==> src/rtl/inventory_arbiter.sv <==
`default_nettype none
// ============================================================================
// Module      : inventory_arbiter
// Description : Per-slot item-count store for the vending machine. Accesses
//               from three requesters are serialised into a fixed
//               grant/execute/respond sequence:
//                 admin   - write a slot count (values above MAX_CNT are clamped)
//                 vend    - decrement a slot count if it is nonzero
//                 display - read a slot count
//               A running count of sold-out slots is also kept.
// Ports       : clk, rst_n (async, active-low)
//               adm_req/adm_slot/adm_wdata -> adm_ack/adm_ok
//               vend_req/vend_slot         -> vend_ack/vend_ok
//               rd_req/rd_slot             -> rd_ack/rd_data
//               busy        : FSM is not idle
//               empty_slots : number of valid slots whose count is zero
// Revision    : 1.0 - initial release
// ============================================================================
module inventory_arbiter #(
  parameter int SLOTS    = 69,
  parameter int IDX_W    = 7,
  parameter int CNT_W    = 4,
  parameter int MAX_CNT  = 9,
  parameter int INIT_CNT = 9
) (
  input  logic             clk,
  input  logic             rst_n,
  input  logic             adm_req,
  input  logic [IDX_W-1:0] adm_slot,
  input  logic [CNT_W-1:0] adm_wdata,
  output logic             adm_ack,
  output logic             adm_ok,
  input  logic             vend_req,
  input  logic [IDX_W-1:0] vend_slot,
  output logic             vend_ack,
  output logic             vend_ok,
  input  logic             rd_req,
  input  logic [IDX_W-1:0] rd_slot,
  output logic             rd_ack,
  output logic [CNT_W-1:0] rd_data,
  output logic             busy,
  output logic [IDX_W-1:0] empty_slots
);

  typedef enum logic [1:0] {IDLE = 2'd0, EXEC = 2'd1, RESP = 2'd2} state_t;
  typedef enum logic [1:0] {OP_ADM = 2'd0, OP_VEND = 2'd1, OP_RD = 2'd2} op_t;

  localparam logic [CNT_W-1:0] MAX_VAL  = CNT_W'(MAX_CNT);
  localparam logic [CNT_W-1:0] INIT_VAL = CNT_W'(INIT_CNT);
  localparam logic [IDX_W:0]   SLOT_LIM = (IDX_W+1)'(SLOTS);
  localparam logic [IDX_W-1:0] EMPTY_RST = (INIT_CNT == 0) ? IDX_W'(SLOTS) : '0;
  localparam logic [IDX_W-1:0] EMPTY_MAX = IDX_W'(SLOTS);

  state_t           state;
  op_t              op;
  logic [IDX_W-1:0] op_slot;
  logic [CNT_W-1:0] op_wdata;
  logic             rr_last_rd;   // 1: last vend/rd grant went to rd
  logic [CNT_W-1:0] cnt [SLOTS];

  logic             slot_ok;
  logic [CNT_W-1:0] cur;
  logic [CNT_W-1:0] new_val;
  logic             wr;
  logic             vend_win;

  assign slot_ok = ({1'b0, op_slot} < SLOT_LIM);
  // Out-of-range slots never touch the array; they read as zero.
  assign cur     = slot_ok ? cnt[op_slot] : '0;
  // Vend beats rd on a tie unless vend was the previous vend/rd grant.
  assign vend_win = vend_req && (!rd_req || rr_last_rd);

  always_comb begin
    new_val = cur;
    wr      = 1'b0;
    case (op)
      OP_ADM: begin
        new_val = (op_wdata > MAX_VAL) ? MAX_VAL : op_wdata;
        wr      = slot_ok;
      end
      OP_VEND: begin
        new_val = cur - 1'b1;
        wr      = slot_ok && (cur != '0);
      end
      default: begin
        new_val = cur;
        wr      = 1'b0;
      end
    endcase
  end

  always_ff @(posedge clk or negedge rst_n) begin
    if (!rst_n) begin
      for (int i = 0; i < SLOTS; i++) cnt[i] <= INIT_VAL;
      state       <= IDLE;
      op          <= OP_ADM;
      op_slot     <= '0;
      op_wdata    <= '0;
      rr_last_rd  <= 1'b1;
      adm_ack     <= 1'b0;
      adm_ok      <= 1'b0;
      vend_ack    <= 1'b0;
      vend_ok     <= 1'b0;
      rd_ack      <= 1'b0;
      rd_data     <= '0;
      busy        <= 1'b0;
      empty_slots <= EMPTY_RST;
    end else begin
      // Acks and ok flags are single-cycle pulses by default.
      adm_ack  <= 1'b0;
      adm_ok   <= 1'b0;
      vend_ack <= 1'b0;
      vend_ok  <= 1'b0;
      rd_ack   <= 1'b0;
      case (state)
        IDLE: begin
          if (adm_req) begin
            op       <= OP_ADM;
            op_slot  <= adm_slot;
            op_wdata <= adm_wdata;
            state    <= EXEC;
            busy     <= 1'b1;
          end else if (vend_win) begin
            op         <= OP_VEND;
            op_slot    <= vend_slot;
            rr_last_rd <= 1'b0;
            state      <= EXEC;
            busy       <= 1'b1;
          end else if (rd_req) begin
            op         <= OP_RD;
            op_slot    <= rd_slot;
            rr_last_rd <= 1'b1;
            state      <= EXEC;
            busy       <= 1'b1;
          end
        end
        EXEC: begin
          state <= RESP;
          if (wr) begin
            cnt[op_slot] <= new_val;
            if ((cur != '0) && (new_val == '0) && (empty_slots < EMPTY_MAX))
              empty_slots <= empty_slots + 1'b1;
            else if ((cur == '0) && (new_val != '0) && (empty_slots != '0))
              empty_slots <= empty_slots - 1'b1;
          end
          // Acks are registered here so they are high throughout RESP.
          case (op)
            OP_ADM: begin
              adm_ack <= 1'b1;
              adm_ok  <= slot_ok && (op_wdata <= MAX_VAL);
            end
            OP_VEND: begin
              vend_ack <= 1'b1;
              vend_ok  <= wr;
            end
            default: begin
              rd_ack  <= 1'b1;
              rd_data <= cur;
            end
          endcase
        end
        default: begin
          state <= IDLE;
          busy  <= 1'b0;
        end
      endcase
    end
  end

endmodule
`default_nettype wire

==> config.mk <==
export PLATFORM = ihp-sg13g2
export DESIGN_NAME = inventory_arbiter
export DESIGN_NICKNAME = d
export VERILOG_FILES = /design/src/rtl/inventory_arbiter.sv
export SDC_FILE = /design/constraint.sdc
export NUM_CORES = 1
export LEC_CHECK = 0
export BUFFER_PORTS_ARGS = -buffer_cell sg13g2_buf_4
export CAP_MARGIN = 15
export CORE_ASPECT_RATIO = 2
export CORE_MARGIN = 17
export CORE_UTILIZATION = 40
export CTS_CLUSTER_SIZE = 6
export DETAILED_ROUTE_END_ITERATION = 12
export GPL_ROUTABILITY_DRIVEN = 0
export HOLD_SLACK_MARGIN = 0.15
export SYNTH_ARGS = -nofsm -noshare
export SYNTH_HDL_FRONTEND = slang
export SYNTH_SLANG_ARGS = --single-unit
==> constraint.sdc <==
create_clock -name clk -period 6.2 [get_ports clk]
set_input_delay 1.24 -clock clk [delete_from_list [all_inputs] [get_ports clk]]
set_output_delay 1.24 -clock clk [all_outputs]
set_load 0.02 [all_outputs]
**Word-level counts from Yosys, hierarchy flattened**

Index checks and enable logic that the tools add are counted.

- Input port bits: 30
- Output and inout bits: 17
- Register bits: 309

- Add/sub/neg operators: 3
- Equality and inequality tests: 3
- Reductions and logical operators: 28
- Muxes and demuxes: 37
- $lt $le $gt $ge: 6
- Bitwise operators: 4

Operator list:

| operator | number |
|---|---|
| $bwmux W276 | 1 |
| $mux W7 | 5 |
| $bmux W4 S7 | 1 |
| $demux W4 S7 | 1 |
| $mux W4 | 5 |
| $lt A7 B7 Y1 const B | 2 |
| $mux W1 | 14 |
| $mux W2 | 6 |
| $reduce_and A2 Y1 | 5 |
| $ge A8 B8 Y1 const B | 1 |
| $logic_and A1 B1 Y1 | 8 |
| $logic_not A4 Y1 | 2 |
| $lt A8 B1 Y1 const B | 1 |
| $not A7 Y8 | 1 |
| $pmux W4 S2 | 1 |
| $reduce_bool A4 Y1 | 2 |
| $add A7 B1 Y7 const B | 1 |
| $reduce_bool A7 Y1 | 1 |
| $sub A7 B1 Y7 const B | 1 |
| $reduce_and A3 Y1 | 2 |
| $eq A2 B1 Y1 const B | 2 |
| $gt A4 B4 Y1 const B | 1 |
| $le A4 B4 Y1 const B | 1 |
| $logic_not A2 Y1 | 2 |
| other kinds (10) | 14 |

**Logic depth before layout (Yosys ltp)**

Gate-level depths: netlist (run 1).

- Depth in word-level cells: 12
- Mapped depth: 20

**Least setup slack after synthesis (run 1)**

OpenSTA, ideal clock, no wires.

- Path kind: flip-flop to flip-flop
- Start point: register op_slot[0]
- End point: register empty_slots[6]
- Data arrival time: 2.209 ns
- Setup time: 0.126 ns
- Stages on the path, launching flop included: 16
- Data required time: 6.074 ns
- Buffers on the path: 4
- Path slack: 3.866 ns
- Path through: dfrbpq_1 > buf_8 > buf_8 > buf_8 > mux4_1 > mux2_1 > a221oi_1 > nand3_1 > or4_1 > buf_4 > nor4_2 > nor3_2 > nor4_2 > nand4_1 > a221oi_1 > xor2_1

- Longest elaborated chain between the ends: 12

RTL lines:

| item | line | RTL |
|---|---|---|
| from (decl) | 56 | `logic [IDX_W-1:0] op_slot;` |
| from (signal assigned) | 119 | `op_slot <= adm_slot;` |
| from (signal assigned) | 125 | `op_slot <= vend_slot;` |
| from (signal assigned) | 131 | `op_slot <= rd_slot;` |
| $not A7 Y8 (not written as such) | 69 | `assign cur = slot_ok ? cnt[op_slot] : '0;` |
| $bmux W4 S7 | 69 |  |
| $mux W4 (not written as such) (2 in a row) | 69 |  |
| $mux W4 | 69 |  |
| $sub A4 B1 Y4 | 82 | `new_val = cur - 1'b1;` |
| $pmux W4 S2 | 76 | `case (op)` |
| $logic_not A4 Y1 or $reduce_bool A4 Y1 (tied branches) | 141, 143 |  |
| $logic_and A1 B1 Y1 (on tied branches) (2 in a row) | 141, 143 |  |
| $reduce_bool A2 Y1 (no source line) | n/a |  |
| $reduce_and A3 Y1 (no source line) | n/a |  |
| to (signal assigned) | 142 | `empty_slots <= empty_slots + 1'b1;` |
| to (signal assigned) | 144 | `empty_slots <= empty_slots - 1'b1;` |
| to (decl) | 42 | `output logic [IDX_W-1:0] empty_slots` |

Parallel ways exist; a longest one is shown, timed or not. The select of a mux whose other input is x is not followed.
A chain may end at the register's enable or synchronous reset.

**Worst setup path after layout (run 1)**

- Start point: register op_slot[1]
- End point: register cnt[250] (netlist name)

- Longest elaborated chain between the ends: 9

RTL lines:

| item | line | RTL |
|---|---|---|
| branches (longest 9 deep; another with $sub A4 B1 Y4) | n/a |  |
| to (signal, indexed assignment) | 140 | `cnt[op_slot] <= new_val;` |
| to (decl) | 59 | `logic [CNT_W-1:0] cnt [SLOTS];` |

Several ways; the timed one is not identified. The select of a mux whose other input is x is not followed.

==> results.tsv, run 1 <==
stage	metric	value	unit
global_route	grt_pass1_vias	11369	
critical_path	r2r_slack	2.29	ns
outcome	run_status	finished clean	
critical_path	crit_required	6.36	ns
critical_path	r2r_end	cnt[250]$_DFFE_PN0P_	
synthesis	synth_compound_area_share	6.121	%
routing	vias	11311	
global_route	grtUsageTotal	9.089	%
place	dp_hpwl	48210	um
sta	drv_fanout	0	
clock_network	post_cts_resized	0	
sta	grt_setup_unrepaired	false	
sta	post-route-period-util	63.02	%
synthesis	synth-simple-area-share	10.97	%
finish	seq_area	0.01514	mm^2
finish	n_antenna_cell	0	
routing	dr.first_iter.drc_count	1000	
routing	drc	0	
pwr	total_power	8319	uW
sta	setup_viol_count_final	0	
pwr	p_sw	2414	uW
finish	drive_gt1_share	8.238	%
critical_path	crit_arrival	4.07	ns
synthesis	synth.area.top_cells	dfrbpq_1 (54%), mux2_1 (20%), mux4_1 (2.8%)	
pwr	peakVddDrop	4.876	mV
hold_path	holdCritStartpoint	rd_data[1]$_DFFE_PN0P_	
clock_network	clock-sinks	309	
critical_path	rr_worst_depth	13	
synthesis	yosys.cell_types.count	38	
clock_network	cts_max_level	3	
sta	report.final.slew_viol_count	0	
global_route	grt_pass1_wl	91120	um
pwr	seqPwrFrac	43.9	%
clock_network	cts_hold_buf	0	
synthesis	synth_warnings	1	
routing	firstDrtPassIters	5	
clock_network	cts_buffers	61	
synthesis	synthMuxAreaShare	23.31	%
critical_path	crit_type	reg2reg	
synthesis	yosysTopAreaCellShare	53.85	%
floorplanning	coreArea	0.06917	mm^2
finish	area_growth	12.51	%
synthesis	avgSynthCellArea	21.03	um^2
sta	slew_headroom	71.50	%
clock_network	cts_tree	built	
pwr	p_int	5902	uW
critical_path	startpoint_type	register	
floorplanning	fp.dieArea	0.09056	mm^2
place	io_buffers	46	
synthesis	synth_cells	1337	
critical_path	regToRegStartpoint	op_slot[1]$_DFFE_PN0P_	
floorplanning	start_util	40.64	%
floorplanning	n_tap_cell	0	
sta	tightestPinTransition	0.7146	ns
pwr	power_frac_comb	29.6	%
routing	viasPerCell	7.576	
routing	wl_per_cell	41.82	um
floorplanning	rows	98	
run	cap_viol_max_count	0	
clock_network	cts_post_setup_buffers_inserted	0	
clock_network	cts_buffer_depth	3	
pwr	cellPowerDensity	263.0	mW/mm^2
pwr	sw_frac_of_total	29.02	%
clock_network	clkSlewWorstSetupHoldPaths	0.02	ns
clock_network	clock_latency	0.28	ns
synthesis	synth_comb_area_leader	multiplexers	
hold_path	hold_path.class	reg2reg	
floorplanning	die_h	408.9	um
global_route	antenna_found_initial	0	
hold_path	min_path_cells	2	
finish	multi_input_area	0.01147	mm^2
global_route	overflow	0	
clock_network	clk_root_buffer_cell	buf_16	
sta	hold_violations	0	
sta	finalCriticalPeriod	3.907	ns
synthesis	syn_nets	1367	
critical_path	crit_path_end_kind	register	
sta	fmax	256.0	MHz
synthesis	ys_ff_latch	309	
synthesis	syn-cell-area	0.02811	mm^2
global_route	grt_max_degree	9	
hold_path	min_to	rd_data[1]$_DFFE_PN0P_	
synthesis	seq_area_frac_synth	53.85	%
synthesis	synth_xor_xnor_area_share	0.4131	%
critical_path	cp_max_fo	8	
sta	fin_worst_skew	0.01103	ns
routing	finalWirelength	62430	um
routing	drtAntennaViolNets	0	
finish	fillers	3850	
pwr	clkPwrFrac	26.6	%
floorplanning	io_pins	47	
floorplanning	fp.dieW	221.5	um
pwr	p_leak	2.575	uW
sta	fin_setup_tns	0	ns
synthesis	synth_area_leader_cell	dfrbpq_1	
finish	nNetsFinal	1520	
[layout make-up]
class / instances / area share, %
clock buffers: 66 / 9.396
multi-input cells: 871 / 36.27
repair buffers: 202 / 5.690
inverters: 45 / 0.7859
flip-flops and latches: 309 / 47.86
[power by group through the flow]
stage / logic [uW] / registers, uW / clock network [uW]
2_1_floorplan: 1750 / 3590 / 0
3_3_place_gp: 2410 / 3660 / 0
3_5_place_dp: 2420 / 3670 / 0
4_1_cts: 2440 / 3650 / 2210
5_1_grt: 2660 / 3690 / 2280
6_report: 2460 / 3650 / 2210
[critical path, stage by stage (launching register included)]
cell and delay, ns:
dfrbpq_1 0.24, buf_1 0.24, buf_1 0.29, inv_1 0.41, mux4_1 0.24, a21oi_1 0.12
a22oi_1 0.30, nor4_1 0.19, and3_1 0.17, o21ai_1 0.19, nand2_1 0.16, nor2_1 0.59
nand2_1 0.43, mux2_1 0.21
[per-stage QoR]
step / setup slack [ns] / instances / utilization [%] / hold slack (ns) / area (um^2)
CTS: 2.305 / 1493 / 45.73 / 0.2849 / 31630
global placement: 2.353 / 1427 / 41.43 / 0.2793 / 28660
detailed placement: 2.292 / 1427 / 41.43 / 0.2788 / 28660
floorplan: 3.866 / 1337 / - / 0.2819 / 28110
finish: 2.293 / 1493 / 45.73 / 0.2810 / 31630
global route: 2.049 / 1493 / 45.73 / 0.3078 / 31630
[flip-flops by register name (all words and copies together) (netlist names)]
signal / cells
adm_ack: 1
adm_ok: 1
busy: 1
cnt: 276
empty_slots: 7
op: 2
op_slot: 7
op_wdata: 4
rd_ack: 1
rd_data: 4
rr_last_rd: 1
state: 2
vend_ack: 1
vend_ok: 1
[layout by cell type, fill, tap and decap left out, drive strengths merged, types with 19 or more instances in the layout]
cell    count
mux2      317
dfrbpq    309
buf       268
nand2      99
nor2       73
o21ai      64
nand2b     56
inv        45
a21oi      44
nand3      32
a22oi      31
and2       21
mux4       21
a221oi     20
nor3       19
nor2b      19
[synthesized netlist by cell type]
| cell | n |
|---|---|
| mux2_1 | 317 |
| dfrbpq_1 | 309 |
| nand2_1 | 98 |
| nor2_1 | 72 |
| o21ai_1 | 64 |
| buf_1 | 61 |
| nand2b_1 | 55 |
| a21oi_1 | 44 |
| inv_1 | 43 |
| nand3_1 | 32 |
| a22oi_1 | 31 |
| and2_1 | 21 |
| mux4_1 | 21 |
| a221oi_1 | 20 |
| buf_2 | 20 |
| nor3_1 | 18 |
| nor2b_1 | 17 |
| buf_4 | 16 |
| buf_8 | 13 |
| a21o_1 | 9 |
| nand4_1 | 7 |
| nor4_1 | 6 |
| or2_1 | 6 |
| xnor2_1 | 5 |
| nand3b_1 | 4 |
| or3_1 | 4 |
| and3_1 | 3 |
| nor4_2 | 3 |
| or4_1 | 3 |
| xor2_1 | 3 |
| and4_1 | 2 |
| buf_16 | 2 |
| inv_2 | 2 |
| nor2b_2 | 2 |
| nand2_2 | 1 |
| nand2b_2 | 1 |
| nor2_2 | 1 |
| nor3_2 | 1 |
[metal layers]
layer   global-route usage [%]  routed length, um
Metal2                   25.22              34120
Metal3                   11.14              22030
Metal4                   1.523               6219
Metal5                       0                 60
[worst max-delay path by stage]
stage / from / to / slack [ns] / depth (start not counted)
floorplan: op_slot[0]$_DFFE_PN0P_ / empty_slots[6]$_DFFE_PN0P_ / 3.87 / 15
global placement: op_slot[1]$_DFFE_PN0P_ / cnt[247]$_DFFE_PN1P_ / 2.35 / 13
detailed placement: op_slot[1]$_DFFE_PN0P_ / cnt[251]$_DFFE_PN1P_ / 2.29 / 13
CTS: op_slot[1]$_DFFE_PN0P_ / cnt[249]$_DFFE_PN0P_ / 2.30 / 13
global route: op_slot[0]$_DFFE_PN0P_ / cnt[66]$_DFFE_PN0P_ / 2.05 / 18
finish: op_slot[1]$_DFFE_PN0P_ / cnt[250]$_DFFE_PN0P_ / 2.29 / 13
[cells by family (layout without fill, tap and decap cells)]
family                 count (synthesis)  after routing
multiplexers                         338            338
AO/OA/AOI/OAI                        168            168
AND/OR/NAND/NOR                      357            357
buffers and inverters                157            313
XOR/XNOR                               8              8
flip-flops                           309            309
No activity file was read; power rests on OpenSTA's default activity.
==> run 2: changes to the inputs <==
- clock period: 6.2 -> 3.4 ns (I/O delays scaled with it)
==> run 2 against run 1 <==
Count of clock-buffer cells in the layout stayed put. Hold slack better by 0.0059 ns. Clock skew is 0.0026 ns lower. First-iteration DRC count is 0.60% lower. Largest cell class unchanged. Largest power group unchanged.
==> results.tsv, run 2 (synthesis results as in run 1) <==
stage	metric	value	unit	change
pwr	p_leak	2.553	uW	-0.86%
critical_path	r2r_slack	0.15	ns	-2.14 ns
place	place_area	0.02913	mm^2	+1.6%
clock_network	cts_max_level	3		unchanged
clock_network	cts_post_setup_buffers_inserted	0		unchanged
pwr	total_power	15560	uW	+87%
routing	route.metal4.wl	5447	um	-12%
critical_path	cp_max_fo	8		unchanged
sta	finalCriticalPeriod	3.246	ns	-0.6606 ns
critical_path	crit_path_end_kind	register		
pwr	sw_frac_of_total	29.45	%	+0.43 points
finish	reg_top3	cnt (276), empty_slots (7), op_slot (7)		
sta	fin_setup_tns	0	ns	unchanged
floorplanning	rows	98		unchanged
critical_path	cp_top_family	simple AND/OR/NAND/NOR gates		
floorplanning	die_h	408.9	um	unchanged
finish	n_antenna_cell	0		unchanged
sta	report.final.slew_viol_count	0		unchanged
pwr	clkPwrFrac	25.9	%	-0.7 points
critical_path	crit_required	3.56	ns	-2.80 ns
finish	drive_gt1_share	10.27	%	+2.0 points
clock_network	clock_latency	0.28	ns	about the same
critical_path	setup.worst_path.end	empty_slots[5]$_DFFE_PN0P_		
finish	stdcell_area	0.03211	mm^2	+1.5%
sta	fin_worst_skew	0.008466	ns	-0.002559 ns
critical_path	path_buf_inv	4		+1
place	place_ws	0.2016	ns	-2.090 ns
floorplanning	fp.dieW	221.5	um	unchanged
sta	grt_setup_unrepaired	false		
routing	highest_layer	Metal5		
critical_path	critical_path.max_stage_delay	0.33	ns	-0.26 ns
floorplanning	fp.dieArea	0.09056	mm^2	unchanged
routing	wl_per_cell	41.66	um	-0.38%
routing	drc	0		unchanged
routing	drtAntennaViolNets	0		unchanged
global_route	grt_pass1_wl	93740	um	+2.9%
critical_path	startpoint	op_slot[1]$_DFFE_PN0P_		
finish	regMostFlops	cnt		
pwr	power_frac_comb	31.2	%	+1.6 points
place	io_buffers	46		unchanged
critical_path	crit_arrival	3.40	ns	-0.67 ns
finish	area_growth	14.22	%	
global_route	overflow	0		unchanged
clock_network	cts_buffer_depth	3		unchanged
clock_network	cts_buffers	61		unchanged
routing	dr.first_iter.drc_count	994		-0.60%
pwr	p_sw	4581	uW	+90%
sta	setup_viol_count_final	0		unchanged
outcome	run_status	finished clean		
finish	mostFrequentLayoutCells	mux2_1 (317), dfrbpq_1 (309), buf_1 (170), nand2_1 (98), nor2_1 (69)		
pwr	p_int	10970	uW	+86%
floorplanning	coreArea	0.06917	mm^2	unchanged
global_route	grt_max_degree	9		unchanged
routing	vias	11544		+2.1%
sta	drv_fanout	0		unchanged
pwr	cellPowerDensity	484.4	mW/mm^2	+84%
critical_path	r2r_end	empty_slots[5]$_DFFE_PN0P_		
critical_path	crit_path_top_delay_cell	or4_1		
clock_network	clock-sinks	309		unchanged
pwr	peakVddDrop	7.483	mV	+53%
sta	hold_violations	0		unchanged
finish	largest_reg_flops	276		unchanged
run	cap_viol_max_count	0		unchanged
routing	viasPerCell	7.501		-0.99%
critical_path	rr_worst_depth	16		+3
sta	slew_headroom	84.51	%	+13 points
routing	firstDrtPassIters	4		-1
floorplanning	io_pins	47		unchanged
clock_network	clkSlewWorstSetupHoldPaths	0.02	ns	about the same
sta	fin_ws	0.1536	ns	-2.139 ns
critical_path	crit_type	reg2reg		
global_route	grt_pass1_vias	11432		+0.55%
global_route	grtUsageTotal	9.377	%	+0.29 points
sta	post-route-period-util	95.48	%	+32 points
routing	wl_metal2	36380	um	+6.6%
clock_network	clk_root_buffer_cell	buf_16		
critical_path	regToRegStartpoint	op_slot[1]$_DFFE_PN0P_		
finish	nNetsFinal	1566		+3.0%
critical_path	worstSetupPathDepth	16		+3
critical_path	startpoint_type	register		
pwr	seqPwrFrac	42.9	%	-1.0 points
sta	tightestPinTransition	0.3885	ns	-0.3261 ns
routing	metal3_length	22280	um	+1.1%
floorplanning	start_util	40.64	%	unchanged
finish	layout_commonest_cell	mux2_1		
floorplanning	n_tap_cell	0		unchanged
clock_network	cts_tree	built		
place	dp_hpwl	50380	um	+4.5%
global_route	antenna_found_initial	0		unchanged
routing	finalWirelength	64120	um	+2.7%
critical_path	crit_chain	buf_2 > buf_2 > buf_1 > nand2b_1 > o21ai_1 > a221oi_1 > a221oi_1 > nand3_1 > or4_1 > mux2_1 > nand3_1 > nor4_2 > buf_1 > mux2_1 > nor2_1 > xor2_1		
hold_path	holdCritStartpoint	rd_data[1]$_DFFE_PN0P_		
hold_path	hold_path.class	reg2reg		
sta	fmax	308.0	MHz	+20%
run 2: changes by cell type in the layout (fill, tap and decap cells not counted), sizes merged:
cell and change:
buf +46
run 2: power by group through the flow:
| stage | Sequential [uW] | Combinational [uW] | Clock [uW] |
|---|---|---|---|
| after CTS | 6680 | 4810 | 4020 |
| after global routing | 6750 | 5210 | 4160 |
| after global placement | 6700 | 4750 | 0 |
| after detailed placement | 6710 | 4780 | 0 |
| after floorplan | 6550 | 3190 | 0 |
| final | 6670 | 4860 | 4020 |
run 2: area by class of cell:
cell class | count | area [um^2]
fillers | 3821 | 37060
flip-flops and latches | 309 | 15140
multi-input cells | 871 | 11480
clock buffers | 66 | 2972
repair buffers | 248 | 2268
inverters | 45 | 248.6
run 2: worst min path at each step:
stage	to	slack, ns	cells past startpoint
after floorplan	rr_last_rd$_DFFE_PN1P_	0.28	1
final	rd_data[1]$_DFFE_PN0P_	0.29	2
after CTS	rd_data[0]$_DFFE_PN0P_	0.29	2
after global routing	rd_data[1]$_DFFE_PN0P_	0.31	2
after detailed placement	rd_data[0]$_DFFE_PN0P_	0.28	2
after global placement	rd_data[2]$_DFFE_PN0P_	0.28	2
run 2: per-stage QoR:
stage	hold WS [ns]	utilization [%]	cells
after global placement	0.2751	42.11	1473
after floorplan	0.2819	-	1337
after CTS	0.2882	46.41	1539
after global routing	0.3075	46.42	1539
after detailed placement	0.2819	42.11	1473
final	0.2868	46.42	1539
run 2: worst reg2reg max path: stages (launching register included):
cell and delay (ns):
dfrbpq_1 0.23, buf_2 0.25, buf_2 0.20, buf_1 0.19, nand2b_1 0.09, o21ai_1 0.07, a221oi_1 0.14, a221oi_1 0.26
nand3_1 0.22, or4_1 0.33, mux2_1 0.17, nand3_1 0.20, nor4_2 0.20, buf_1 0.20, mux2_1 0.19, nor2_1 0.07
xor2_1 0.11
run 2: repair_timing:
action                     4_1_cts  5_1_grt
hold buffers                     0        0
setup endpoints to repair        0        7
hold endpoints to repair         0        0
resized for setup                0        3
run 2: per-layer routing:
layer | GRT usage [%] | up-vias
Metal5 | 0 | -
Metal4 | 1.144 | 2
Metal2 | 26.82 | 5610
Metal3 | 11.20 | 540
Metal1 | - | 5392
==> run 3: changes to the inputs <==
- CAP_MARGIN: 15 -> 25
- CELL_PAD_IN_SITES_DETAIL_PLACEMENT: not set -> 1
- CELL_PAD_IN_SITES_GLOBAL_PLACEMENT: not set -> 1
- PLACE_DENSITY_LB_ADDON: not set -> 0.1
==> run 3 against run 2 <==
Utilization grew 0.43 points. Via count decreased by 2.3%. Final cell count grew 1.2%. Sequential power hardly changed. Highest routed layer unchanged.
==> results.tsv, run 3 (synthesis results as in run 1) <==
stage	metric	value	unit	change
finish	area_growth	15.28	%	
sta	post-route-period-util	95.10	%	-0.38 points
global_route	grt_max_degree	9		unchanged
critical_path	rr_worst_depth	15		-1
clock_network	cts_tree	built		
clock_network	clk_root_buffer_cell	buf_16		
routing	finalWirelength	69960	um	+9.1%
finish	drive_gt1_share	11.37	%	+1.1 points
finish	stdcell_area	0.03241	mm^2	+0.93%
critical_path	worstSetupPathDepth	15		-1
run	cap_viol_max_count	0		unchanged
pwr	seqPwrFrac	42.1	%	-0.8 points
place	dp_hpwl	55350	um	+9.9%
global_route	grt_pass1_wl	101100	um	+7.8%
sta	hold_violations	0		unchanged
pwr	p_leak	2.410	uW	-5.6%
floorplanning	rows	98		unchanged
routing	route.metal4.wl	2506	um	-54%
sta	report.final.slew_viol_count	0		unchanged
finish	largest_reg_flops	276		unchanged
critical_path	crit_path_end_kind	register		
critical_path	r2r_end	cnt[116]$_DFFE_PN1P_		
place	io_buffers	46		unchanged
sta	slew_headroom	76.47	%	-8.0 points
finish	n_antenna_cell	0		unchanged
critical_path	setup.worst_path.end	cnt[116]$_DFFE_PN1P_		
sta	setup_viol_count_final	0		unchanged
floorplanning	n_tap_cell	0		unchanged
critical_path	crit_path_top_delay_cell	nor2b_1		
global_route	overflow	0		unchanged
critical_path	r2r_slack	0.17	ns	about the same
critical_path	cp_top_family	simple AND/OR/NAND/NOR gates		
pwr	total_power	15840	uW	+1.8%
global_route	grtUsageTotal	10.25	%	+0.88 points
critical_path	crit_type	reg2reg		
floorplanning	io_pins	47		unchanged
pwr	p_sw	4656	uW	+1.6%
finish	regMostFlops	cnt		
routing	viasPerCell	7.247		-3.4%
finish	fillers	4303		+13%
critical_path	path_buf_inv	3		-1
place	place_area	0.02938	mm^2	+0.87%
sta	drv_fanout	0		unchanged
clock_network	cts_buffers	61		unchanged
critical_path	crit_chain	buf_1 > nor2b_1 > buf_1 > a22oi_1 > a22oi_1 > o21ai_1 > a22oi_1 > nor4_1 > and3_1 > o21ai_1 > and2_1 > nand2_1 > buf_1 > nor2_1 > mux2_1		
routing	drtAntennaViolNets	0		unchanged
critical_path	crit_arrival	3.40	ns	about the same
routing	dr.first_iter.drc_count	663		-33%
routing	firstDrtPassIters	4		unchanged
sta	fin_worst_skew	0.01139	ns	+0.002926 ns
routing	metal3_length	25560	um	+15%
critical_path	cp_max_fo	7		-1
routing	highest_layer	Metal5		
pwr	sw_frac_of_total	29.40	%	-0.051 points
routing	drc	0		unchanged
critical_path	crit_required	3.57	ns	about the same
critical_path	startpoint	op_slot[0]$_DFFE_PN0P_		
sta	finalCriticalPeriod	3.233	ns	-0.01297 ns
floorplanning	coreArea	0.06917	mm^2	unchanged
pwr	peakVddDrop	9.818	mV	+31%
floorplanning	fp.dieW	221.5	um	unchanged
sta	tightestPinTransition	0.5899	ns	+0.2014 ns
pwr	cellPowerDensity	488.7	mW/mm^2	+0.88%
routing	vias	11283		-2.3%
sta	fmax	309.3	MHz	+0.40%
critical_path	critical_path.max_stage_delay	0.41	ns	+0.08 ns
pwr	power_frac_comb	32.3	%	+1.1 points
global_route	grt_pass1_vias	11866		+3.8%
clock_network	clkSlewWorstSetupHoldPaths	0.03	ns	about the same
pwr	p_int	11180	uW	+1.9%
floorplanning	start_util	40.64	%	unchanged
pwr	clkPwrFrac	25.6	%	-0.3 points
critical_path	startpoint_type	register		
clock_network	clock_latency	0.29	ns	about the same
sta	fin_setup_tns	0	ns	unchanged
hold_path	hold_path.class	reg2reg		
clock_network	cts_buffer_depth	3		unchanged
clock_network	cts_max_level	3		unchanged
routing	wl_metal2	41830	um	+15%
finish	layout_commonest_cell	mux2_1		
sta	grt_setup_unrepaired	false		
global_route	antenna_found_initial	0		unchanged
routing	wl_per_cell	44.93	um	+7.9%
outcome	run_status	finished clean		
clock_network	clock-sinks	309		unchanged
finish	mostFrequentLayoutCells	mux2_1 (317), dfrbpq_1 (309), buf_1 (168), nand2_1 (98), nor2_1 (70)		
finish	nNetsFinal	1584		+1.1%
critical_path	regToRegStartpoint	op_slot[0]$_DFFE_PN0P_		
floorplanning	die_h	408.9	um	unchanged
hold_path	holdCritStartpoint	rd_data[1]$_DFFE_PN0P_		
floorplanning	fp.dieArea	0.09056	mm^2	unchanged
finish	reg_top3	cnt (276), empty_slots (7), op_slot (7)		
## run 3: changes by cell type in the layout (fill, tap and decap cells not counted), sizes merged
cell	change
buf	+18
## run 3: tightest hold or removal path, cell delays in order (launching register included)
cell and delay [ns]:
dfrbpq_1 0.17, nand2_1 0.04, o21ai_1 0.04
## run 3: how the worst min path moves through the flow
stage                                   to  slack, ns  depth (start not counted)
global route        rd_data[0]$_DFFE_PN0P_       0.31                          2
global placement    rd_data[2]$_DFFE_PN0P_       0.28                          2
detailed placement  rd_data[2]$_DFFE_PN0P_       0.28                          2
floorplan           rr_last_rd$_DFFE_PN1P_       0.28                          1
CTS                 rd_data[1]$_DFFE_PN0P_       0.29                          2
finish              rd_data[1]$_DFFE_PN0P_       0.28                          2
## run 3: through the flow
stage	utilization, %	setup slack [ns]	instances	hold slack, ns
floorplan	-	1.066	1337	0.2819
global placement	42.48	0.1313	1487	0.2775
detailed placement	42.48	0.09149	1487	0.2796
CTS	46.77	0.1128	1553	0.2862
global route	46.85	0.01095	1557	0.3066
finish	46.85	0.1666	1557	0.2797
## run 3: area by class of cell
class	instances	area, um^2	area share (%)
Clock buffer	66	2972	9.170
Inverter	45	248.6	0.7670
Multi-Input combinational cell	871	11480	35.42
Sequential cell	309	15140	46.71
Timing Repair Buffer	266	2571	7.933
## run 3: routing by layer
layer / track usage (%) / up-vias
Metal1: - / 5413
Metal2: 28.99 / 5618
Metal3: 13.28 / 244
Metal4: 0.2943 / 8
Metal5: 0 / -
## run 3: timing repair
item	in CTS	in global routing
setup buffers	0	4
hold buffers	0	0
resized for setup	0	3
endpoints found under the setup margin	0	15
## run 3: power groups by stage
stage          clock (uW)  sequential [uW]  combinational (uW)
6_report             4050             6670                5120
5_1_grt              4200             6750                5590
4_1_cts              4060             6680                5140
3_5_place_dp            0             6710                5110
3_3_place_gp            0             6700                5090
2_1_floorplan           0             6550                3190
